===== src/rtl/adder_bist_checker_vec_gen.sv =====
// Vector index counter for the adder BIST sweep; last flags the final vector.
// Index width already accounts for ADDER_BIST_CIN_SWEEP_EN via the caller.
module bist_vec_gen #(
  parameter int IDX_W = 8
) (
  input  logic             clk,
  input  logic             rst,
  input  logic             clr,
  input  logic             adv,
  output logic [IDX_W-1:0] idx,
  output logic             last
);

  always_ff @(posedge clk or posedge rst) begin
    if (rst)
      idx <= '0;
    else if (clr)
      idx <= '0;
    else if (adv)
      idx <= idx + 1'b1;
  end

  assign last = &idx;

endmodule


===== config.mk =====
export PLATFORM = ihp-sg13g2
export DESIGN_NAME = bist_vec_gen
export DESIGN_NICKNAME = d
export VERILOG_FILES = /design/src/rtl/adder_bist_checker_vec_gen.sv
export SDC_FILE = /design/constraint.sdc
export NUM_CORES = 1
export LEC_CHECK = 0
export ABC_AREA = 1
export BUFFER_PORTS_ARGS = -buffer_cell sg13g2_buf_4
export CAP_MARGIN = 30
export CORE_AREA = 20 20 83 86
export DETAILED_ROUTE_END_ITERATION = 10
export DIE_AREA = 0 0 103 106
export PLACE_DENSITY = 0.38
export SLEW_MARGIN = 20
export SYNTH_ARGS = -nofsm -noshare
export SYNTH_HDL_FRONTEND = slang
export SYNTH_SLANG_ARGS = --single-unit
export TNS_END_PERCENT = 10

===== constraint.sdc =====
create_clock -name clk -period 1.3 [get_ports clk]
set_clock_uncertainty 0.05 [all_clocks]
set_input_delay 0.39 -clock clk [delete_from_list [all_inputs] [get_ports clk]]
set_output_delay 0.39 -clock clk [all_outputs]
set_load 0.01 [all_outputs]

After elaboration in Yosys (flattened, before gate mapping)
Cells that the tools add are included.

Add/subtract/negate cells: 1. Reduce and logical (&&, ||, !) cells: 2. Muxes and demuxes: 2.

Operators by type and width (number): 2-to-1 mux 8 bit (2); adder 8 x 1 -> 8 bit, second input constant (1); AND reduction 8 bit (1); nonzero test 2 bit (1).

Bits of input ports: 4. Logic and storage cells: 6. Output and inout bits: 9. Bits in registers: 8.

Longest topological paths before layout
Gate-level depths: netlist of the first run.

Word-level depth: 3. Mapped depth: 5. Gate-level depth less buffers: 5.

Worst setup path after synthesis of the first run
No wires, ideal clock.

Path type: register to output. From: reg idx[1]. To: out last. Data required time: 0.860 ns. Setup slack: 0.372 ns. Data arrival time: 0.488 ns. Path buffers: 0. Stages on the path, launching flop included: 4. Path through: dfrbpq_1 > nand2_2 > nor2_1 > and2_1.

Longest elaborated chain between the ends: 1.

Ends and longest elaborated chain: start: declaration (RTL line 10) `output logic [IDX_W-1:0] idx,`; start signal: assignment (RTL line 20) `idx <= idx + 1'b1;`; AND reduction 8 bit (RTL line 23) `assign last = &idx;`; end: declaration (RTL line 11) `output logic last`.

No other way between the ends.

Final worst setup path of the first run
Ends and elaborated chain as after synthesis.

==> impl_metrics.env, run 1 <==
export IMPL_routed_via_density=5.32
export IMPL_cap_violations=0
export IMPL_largest_reg_flops=8
export IMPL_cts_buffers_inserted=3
export IMPL_setup_viol=0
export IMPL_regMostFlops="idx"
export IMPL_hold_class="flop to flop"
export IMPL_syn_num_nets=51
export IMPL_synth_comb_area_leader="simple AND/OR/NAND/NOR gates"
export IMPL_relSlewSlack_pct=90.2
export IMPL_outcome="finished, final reports clean"
export IMPL_synth_common_cells="dfrbpq_1, nand2_1, inv_1, nor2_1, nor3_1"
export IMPL_max_vdd_ir_drop_uv=6210
export IMPL_power_density_nw_per_um2=508
export IMPL_n_antenna_cell=0
export IMPL_io_buffers=12
export IMPL_rsz0062_at_grt="false"
export IMPL_firstDrtPassIters=2
export IMPL_critical_path_top_delay_family="simple AND/OR/NAND/NOR gates"
export IMPL_grt_pass1_wl_um=2390
export IMPL_n_tap_cell=0
export IMPL_grt_overflow_total=0
export IMPL_clockPowerShare_pct=21.1
export IMPL_switching_power_uw=67.3
export IMPL_reg_top3="idx x8"
export IMPL_pwr_share_seq_pct=73.6
export IMPL_r2r_setup_slack_ns=0.46
export IMPL_drc=0
export IMPL_die_x_um=103
export IMPL_combPwrFrac_pct=5.3
export IMPL_synth_area_leader_cell="dfrbpq_1"
export IMPL_worst_slew_pin_slew_ns=0.247
export IMPL_endpoint_kind="output pin"
export IMPL_grt_usage_pct=2.10
export IMPL_cts_buffer_depth=2
export IMPL_whs_path_depth=2
export IMPL_grt_max_degree=9
export IMPL_core_um2=3770
export IMPL_slew_violations=0
export IMPL_crit_slowest_cell="dfrbpq_1"
export IMPL_ys_flop_type="dfrbpq_1"
export IMPL_synth_mux_area_share_pct=0
export IMPL_synth_top_area_share_pct=55.4
export IMPL_critPathArrivalTime_ns=0.76
export IMPL_tritoncts="done"
export IMPL_cts_resized=0
export IMPL_chipHeight_um=106
export IMPL_netlist_area_um2=708
export IMPL_initial_core_util_pct=18.7
export IMPL_cts_root_buf="buf_2"
export IMPL_netlist_top_cells_area="dfrbpq_1, nand2_1, nor2_1, inv_1, nor3_1"
export IMPL_dp_slack_ns=0.237
export IMPL_clk_pin_slew_worst_paths_ns=0.05
export IMPL_grt_util_metal3_pct=3.72
export IMPL_drv_fanout=0
export IMPL_grt_pass1_vias=356
export IMPL_p_int_uw=395
export IMPL_setup_slack_ns=0.103
export IMPL_area_growth_pct=28.5
export IMPL_crit_path_start="idx[1]"
export IMPL_grt_antenna_before_repair=0
export IMPL_ys_warn_count=1
export IMPL_via_count=330
export IMPL_crit_chain="nand2_2 > nor2_1 > and2_1 > buf_4"
export IMPL_multi_input_area_um2=278
export IMPL_post_cts_setup_buffers=0
export IMPL_fin_crit_sh_pct=92.1
export IMPL_worst_path_buf_inv=1
export IMPL_dpl_instance_area_um2=882
export IMPL_cp_depth=4
export IMPL_drive_gt1_share_pct=30.6
export IMPL_cts_hold_buffers=0
export IMPL_hold_ws_ns=0.258
export IMPL_synthSimpleGateAreaFrac_pct=34.1
export IMPL_drt_total_wl_um=1400
export IMPL_p_leak_uw=0.181
export IMPL_cts_sinks=8
export IMPL_synthCells=47
export IMPL_r2r_end="idx[5]"
export IMPL_syn_avg_cell_area_um2=15.1
export IMPL_max_stage_delay_ns=0.23
export IMPL_wl_per_cell_um=22.6
export IMPL_hpwl_um=1100
export IMPL_r2r_start="idx[1]"
export IMPL_worstSetupStartpointType="flop"
export IMPL_cp_data_required_time_ns=0.86
export IMPL_path_class="flop to output pin"
export IMPL_seq_area_um2=392
export IMPL_reg2reg_depth=4
export IMPL_ant_nets=0
export IMPL_gp_congestion=0.472
export IMPL_synth_compound_area_share_pct=5.13
export IMPL_final_hold_viol_count=0
export IMPL_rows=16
export IMPL_io_pins=13
export IMPL_die_area_um2=10900
export IMPL_h_tree_depth=1
export IMPL_post_route_min_period_ns=1.20
export IMPL_ys_ff_latch=8
export IMPL_first_iter_violations=19
export IMPL_max_freq_mhz=836
export IMPL_fillCellCount=272
export IMPL_busiest_layer="Metal2"
export IMPL_total_power_uw=462
export IMPL_swShare_pct=14.6
export IMPL_crit_fanout=4
export IMPL_clk_insertion_delay_late_ns=0.15
export IMPL_grt_use_metal2_pct=4.83
export IMPL_final_nets=68
export IMPL_synth_cell_types=14
export IMPL_crit_end="last"
export IMPL_grt_util_metal4_pct=0
export IMPL_postLayoutCellArea_um2=909
export IMPL_yosys_area_share_xor_xnor_pct=0
export IMPL_ys_seq_area_share_pct=55.4
export IMPL_tns_ns=0
[power by group through the flow]
| stage | Sequential [uW] | Combinational (uW) | Clock (uW) |
|---|---|---|---|
| 6_report | 340 | 24.7 | 97.3 |
| 3_3_place_gp | 345 | 25.3 | 0 |
| 4_1_cts | 340 | 25.4 | 105 |
| 5_1_grt | 340 | 27.6 | 115 |
| 3_5_place_dp | 345 | 25.3 | 0 |
| 2_1_floorplan | 345 | 9.69 | 0 |
[routing by layer]
layer / routed length [um] / up-vias / share of wire (%)
Metal5: 0 / - / 0
Metal4: 0 / 0 / 0
Metal3: 703 / 0 / 50
Metal2: 698 / 144 / 50
Metal1: - / 186 / -
[worst min-delay path: stages, from the launching register on]
cell	delay [ns]
dfrbpq_1	0.19
inv_1	0.03
a21oi_1	0.05
[metrics by stage]
step           utilization, %  std cells
2_1_floorplan               -         47
3_3_place_gp             23.4         59
3_5_place_dp             23.4         59
4_1_cts                  24.1         62
5_1_grt                  24.1         62
6_report                 24.1         62
[cells by family (layout without fill, tap and decap cells)]
group | after synthesis | after routing
simple gates | 28 | 28
flops | 8 | 8
compound gates | 4 | 4
buf+inv | 7 | 22
[final cells by class]
cell class,count,share of cell area [%]
multi-input cells,32,30.5
flip-flops and latches,8,43.1
clock buffers,3,2.99
repair buffers,12,19.2
inverters,7,4.19
[worst min path at each step]
stage	from	endpoint
6_report	idx[5]	idx[5]
5_1_grt	idx[5]	idx[5]
4_1_cts	idx[5]	idx[5]
3_5_place_dp	idx[5]	idx[5]
3_3_place_gp	idx[5]	idx[5]
2_1_floorplan	idx[5]	idx[5]
[placed cells by master (no fill, tap or decap)]
| master | instances |
|---|---|
| buf_4 | 12 |
| nand2_1 | 8 |
| dfrbpq_1 | 8 |
| inv_1 | 7 |
| nor2_1 | 7 |
| nor3_1 | 4 |
| a21oi_1 | 3 |
| buf_2 | 3 |
| nand2_2 | 2 |
| nor2b_1 | 2 |
| nor2_2 | 1 |
| nand4_1 | 1 |
| nand3_1 | 1 |
| nor3_2 | 1 |
| and2_1 | 1 |
| o21ai_1 | 1 |
Note: power is estimated with default switching activity, not from simulation.
==> inputs of run 2 (changes only) <==
==> constraint.sdc (replaced) <==
create_clock -name clk -period 1.3 [get_ports clk]
set_clock_uncertainty 0.05 [all_clocks]
set_input_delay 0.065 -clock clk [delete_from_list [all_inputs] [get_ports clk]]
set_output_delay 0.065 -clock clk [all_outputs]
set_load 0.01 [all_outputs]
==> impl_metrics.env, run 2 (synthesized netlist as in run 1, its figures left out) <==
export IMPL_fillCellCount=273
export IMPL_grt_pass1_wl_um=2330
export IMPL_core_um2=3770
export IMPL_reg_top3="idx x8"
export IMPL_cts_resized=0
export IMPL_drt_total_wl_um=1390
export IMPL_fin_crit_sh_pct=67.0
export IMPL_n_tap_cell=0
export IMPL_metal2_length_um=694
export IMPL_hpwl_um=1140
export IMPL_wl_metal3_um=698
export IMPL_hold_class="primary input to flop"
export IMPL_cts_root_buf="buf_2"
export IMPL_slew_violations=0
export IMPL_critical_path_top_delay_family="simple AND/OR/NAND/NOR gates"
export IMPL_grt_pass1_vias=369
export IMPL_worst_slew_pin_slew_ns=0.235
export IMPL_clk_insertion_delay_late_ns=0.15
export IMPL_max_stage_delay_ns=0.22
export IMPL_die_x_um=103
export IMPL_worst_path_buf_inv=1
export IMPL_grt_usage_pct=2.11
export IMPL_post_route_min_period_ns=0.871
export IMPL_rows=16
export IMPL_grt_antenna_before_repair=0
export IMPL_crit_fanout=4
export IMPL_multi_input_area_um2=278
export IMPL_area_growth_pct=30.8
export IMPL_io_buffers=12
export IMPL_drive_gt1_share_pct=30.2
export IMPL_wl_per_cell_um=22.1
export IMPL_final_nets=69
export IMPL_cts_buffers_inserted=3
export IMPL_relSlewSlack_pct=90.6
export IMPL_endpoint_kind="output pin"
export IMPL_outcome="finished, final reports clean"
export IMPL_seq_area_um2=392
export IMPL_r2r_start="idx[0]"
export IMPL_setup_viol=0
export IMPL_h_tree_depth=1
export IMPL_clk_pin_slew_worst_paths_ns=0.05
export IMPL_first_iter_violations=16
export IMPL_drv_fanout=0
export IMPL_largest_reg_flops=8
export IMPL_min_from="adv"
export IMPL_regMostFlops="idx"
export IMPL_mostFrequentLayoutCells="buf_4, nand2_1, dfrbpq_1"
export IMPL_via_count=328
export IMPL_gp_congestion=0.472
export IMPL_max_freq_mhz=1150
export IMPL_hold_ws_ns=0.0540
export IMPL_dp_cells=59
export IMPL_initial_core_util_pct=18.7
export IMPL_final_hold_viol_count=0
export IMPL_die_area_um2=10900
export IMPL_critPathArrivalTime_ns=0.76
export IMPL_crit_chain="nand2_2 > nor2_1 > and2_1 > buf_4"
export IMPL_stdcell_count=63
export IMPL_tns_ns=0
export IMPL_path_class="flop to output pin"
export IMPL_final_common_cell="buf_4"
export IMPL_crit_path_start="idx[1]"
export IMPL_n_antenna_cell=0
export IMPL_cap_violations=0
export IMPL_max_vdd_ir_drop_uv=1670
export IMPL_power_density_nw_per_um2=505
export IMPL_p_leak_uw=0.180
export IMPL_cts_buffer_depth=2
export IMPL_firstDrtPassIters=2
export IMPL_drc=0
export IMPL_grt_max_degree=9
export IMPL_cp_data_required_time_ns=1.19
export IMPL_crit_slowest_cell="dfrbpq_1"
export IMPL_ant_nets=0
export IMPL_worstSetupStartpointType="flop"
export IMPL_final_core_util_pct=24.5
export IMPL_io_pins=13
export IMPL_routed_via_density=5.21
export IMPL_cts_sinks=8
export IMPL_tritoncts="done"
export IMPL_chipHeight_um=106
export IMPL_rsz0062_at_grt="false"
export IMPL_grt_overflow_total=0
export IMPL_dr_wl_metal4_um=0
-- run 2: path summary, 6_finish.rpt --
check                      endpoint  slack (ns)  cells after the start
max                            last        0.43                      4
min                          idx[0]        0.05                      3
max reg2reg                  idx[5]        0.46                      4
min reg2reg                  idx[5]        0.26                      2
max in group asynchronous    idx[4]        0.92                      2
min in group asynchronous    idx[1]        0.25                      2
-- run 2: what timing repair did --
item / CTS / global route
hold buffers: 0 / 1
hold endpoints to repair: 0 / 2
setup buffers: 0 / 0
-- run 2: area by class of cell --
| type | instances | share of cell area, % |
|---|---|---|
| Clock buffer | 3 | 2.94 |
| Inverter | 7 | 4.12 |
| Multi-Input combinational cell | 32 | 30.0 |
| Sequential cell | 8 | 42.4 |
| Timing Repair Buffer | 13 | 20.6 |
-- run 2: where the power goes --
| part | total [uW] | switching (uW) | internal (uW) |
|---|---|---|---|
| Sequential | 340 | 3.28 | 337 |
| Clock | 100 | 54.5 | 45.7 |
| Combinational | 26.6 | 12.7 | 13.9 |
-- run 2: metal layers --
layer,share of wire (%),global-route usage (%)
Metal3,50,3.42
Metal5,0,0
Metal4,0,0
Metal2,50,5.29
-- run 2: per-stage QoR --
step                setup WS, ns  total power [uW]  cell area [um^2]
global placement           0.482               371               882
global route               0.336               482               925
finish                     0.429               467               925
CTS                        0.403               469               909
detailed placement         0.478               370               882
floorplan                  0.536               355               708
-- run 2: tightest hold or removal path, delay by kind of cell --
| family | cells | cell delay [ns] |
|---|---|---|
| AND/OR/NAND/NOR | 2 | 0.10 |
| buffers and inverters | 1 | 0.06 |
==> inputs of run 3 (changes only) <==
--- a/config.mk
+++ b/config.mk
@@ -11,7 +11,7 @@
 export CORE_AREA = 20 20 83 86
 export DETAILED_ROUTE_END_ITERATION = 10
 export DIE_AREA = 0 0 103 106
-export PLACE_DENSITY = 0.38
+export PLACE_DENSITY = 0.39
 export SLEW_MARGIN = 20
 export SYNTH_ARGS = -nofsm -noshare
 export SYNTH_HDL_FRONTEND = slang
==> constraint.sdc (replaced) <==
create_clock -name clk -period 0.8 [get_ports clk]
set_clock_uncertainty 0.05 [all_clocks]
set_input_delay 0.04 -clock clk [delete_from_list [all_inputs] [get_ports clk]]
set_output_delay 0.04 -clock clk [all_outputs]
set_load 0.01 [all_outputs]
==> impl_metrics.env, run 3 (synthesized netlist as in run 1, its figures left out) <==
export IMPL_max_stage_delay_ns=0.20
export IMPL_max_freq_mhz=1250
export IMPL_hold_ws_ns=0.0366
export IMPL_routed_via_density=5.00
export IMPL_worst_slew_pin_slew_ns=0.224
export IMPL_cts_buffer_depth=2
export IMPL_fin_crit_sh_pct=100
export IMPL_relSlewSlack_pct=91.1
export IMPL_total_power_uw=759
export IMPL_path_class="flop to flop"
export IMPL_drv_fanout=0
export IMPL_r2r_setup_slack_ns=-0.003
export IMPL_whs_endpoint="idx[0]"
export IMPL_critical_path_top_delay_family="simple AND/OR/NAND/NOR gates"
export IMPL_largest_reg_flops=8
export IMPL_whs_path_depth=3
export IMPL_r2r_end="idx[4]"
export IMPL_final_nets=79
export IMPL_grt_max_degree=9
export IMPL_hpwl_um=1160
export IMPL_seq_area_um2=397
export IMPL_cp_data_required_time_ns=0.79
export IMPL_drc=0
export IMPL_via_count=365
export IMPL_chipHeight_um=106
export IMPL_power_density_nw_per_um2=741
export IMPL_cts_sinks=8
export IMPL_final_hold_viol_count=0
export IMPL_h_tree_depth=1
export IMPL_setup_viol=1
export IMPL_endpoint_kind="flop"
export IMPL_clk_insertion_delay_late_ns=0.15
export IMPL_rows=16
export IMPL_firstDrtPassIters=4
export IMPL_grt_antenna_before_repair=0
export IMPL_hold_class="primary input to flop"
export IMPL_post_route_min_period_ns=0.803
export IMPL_cap_violations=0
export IMPL_gp_congestion=0.479
export IMPL_failed_checks="setup timing"
export IMPL_io_pins=13
export IMPL_grt_overflow_total=0
export IMPL_crit_fanout=5
export IMPL_max_vdd_ir_drop_uv=3050
export IMPL_crit_chain="nand2_2 > nor3_2 > nand2_1 > nor2b_1"
export IMPL_tritoncts="done"
export IMPL_final_core_util_pct=27.2
export IMPL_cts_buffers_inserted=3
export IMPL_cts_root_buf="buf_2"
export IMPL_drive_gt1_share_pct=38.4
export IMPL_drt_total_wl_um=1400
export IMPL_ant_nets=0
export IMPL_core_um2=3770
export IMPL_worstSetupStartpointType="flop"
export IMPL_r2r_start="idx[0]"
export IMPL_p_leak_uw=0.177
export IMPL_initial_core_util_pct=18.7
export IMPL_reg2reg_depth=4
export IMPL_final_common_cell="buf_4"
export IMPL_clk_pin_slew_worst_paths_ns=0.05
export IMPL_min_from="adv"
export IMPL_rsz0062_at_grt="true"
export IMPL_first_iter_violations=24
export IMPL_reg_top3="idx x8"
export IMPL_io_buffers=12
export IMPL_crit_slowest_cell="dfrbpq_2"
export IMPL_regMostFlops="idx"
export IMPL_grt_pass1_vias=411
export IMPL_slew_violations=0
export IMPL_multi_input_area_um2=296
export IMPL_die_area_um2=10900
export IMPL_die_x_um=103
export IMPL_wl_per_cell_um=19.2
export IMPL_setup_slack_ns=-0.00269
export IMPL_n_tap_cell=0
export IMPL_grt_usage_pct=2.22
export IMPL_outcome="finished with violations"
export IMPL_grt_pass1_wl_um=2430
export IMPL_n_antenna_cell=0
export IMPL_worst_path_buf_inv=0
export IMPL_fillCellCount=263
export IMPL_critPathArrivalTime_ns=0.79
export IMPL_tns_ns=-0.00269
export IMPL_mostFrequentLayoutCells="buf_4, buf_1, inv_1, nand2_1, nor2_1"
export IMPL_area_growth_pct=44.9
==> run 3: worst max path at each step <==
| stage | start | endpoint | slack, ns | cells after the start |
|---|---|---|---|---|
| 6_report | idx[0] | idx[4] | -0.003 | 4 |
| 4_1_cts | idx[0] | idx[5] | 0.002 | 4 |
| 2_1_floorplan | idx[1] | idx[4] | 0.04 | 4 |
| 3_5_place_dp | idx[1] | idx[4] | 0.02 | 4 |
| 5_1_grt | idx[0] | idx[5] | -0.06 | 4 |
| 3_3_place_gp | idx[0] | idx[5] | 0.02 | 4 |
==> run 3: timing repair <==
item,4_1_cts,5_1_grt
pin swaps,2,5
hold buffers,1,0
endpoints found under the setup margin,2,8
endpoints found under the hold margin,4,0
setup buffers,1,0
gates resized for setup,4,5
==> run 3: final cells by class <==
type | count | area share, %
Inverter | 7 | 3.72
Timing Repair Buffer | 23 | 26.0
Sequential cell | 8 | 38.8
Multi-Input combinational cell | 32 | 28.8
Clock buffer | 3 | 2.65
==> run 3: layer usage <==
| metal | track usage (%) | up-vias | wire length (um) |
|---|---|---|---|
| Metal5 | 0 | - | 0 |
| Metal4 | 0 | 0 | 26 |
| Metal3 | 3.72 | 3 | 694 |
| Metal2 | 5.38 | 154 | 682 |
| Metal1 | - | 208 | - |
==> run 3: per-stage QoR <==
step                area (um^2)  setup WS (ns)  std cells
CTS                        1010        0.00155         73
global route               1030        -0.0583         73
detailed placement          947         0.0208         68
global placement            947         0.0207         68
finish                     1030       -0.00269         73
floorplan                   708         0.0357         47
==> run 3: worst reg2reg max path, delay by kind of cell, from the launching register on <==
family | cells | stage delay (ns)
and+or+nand+nor | 4 | 0.43
DFF | 1 | 0.20
==> run 3: power by group <==
group | switching [uW] | internal (uW) | total (uW)
registers | 3.36 | 549 | 553
clock network | 81.1 | 74.0 | 155
logic | 24.3 | 27.3 | 51.6
total | 109 | 651 | 759
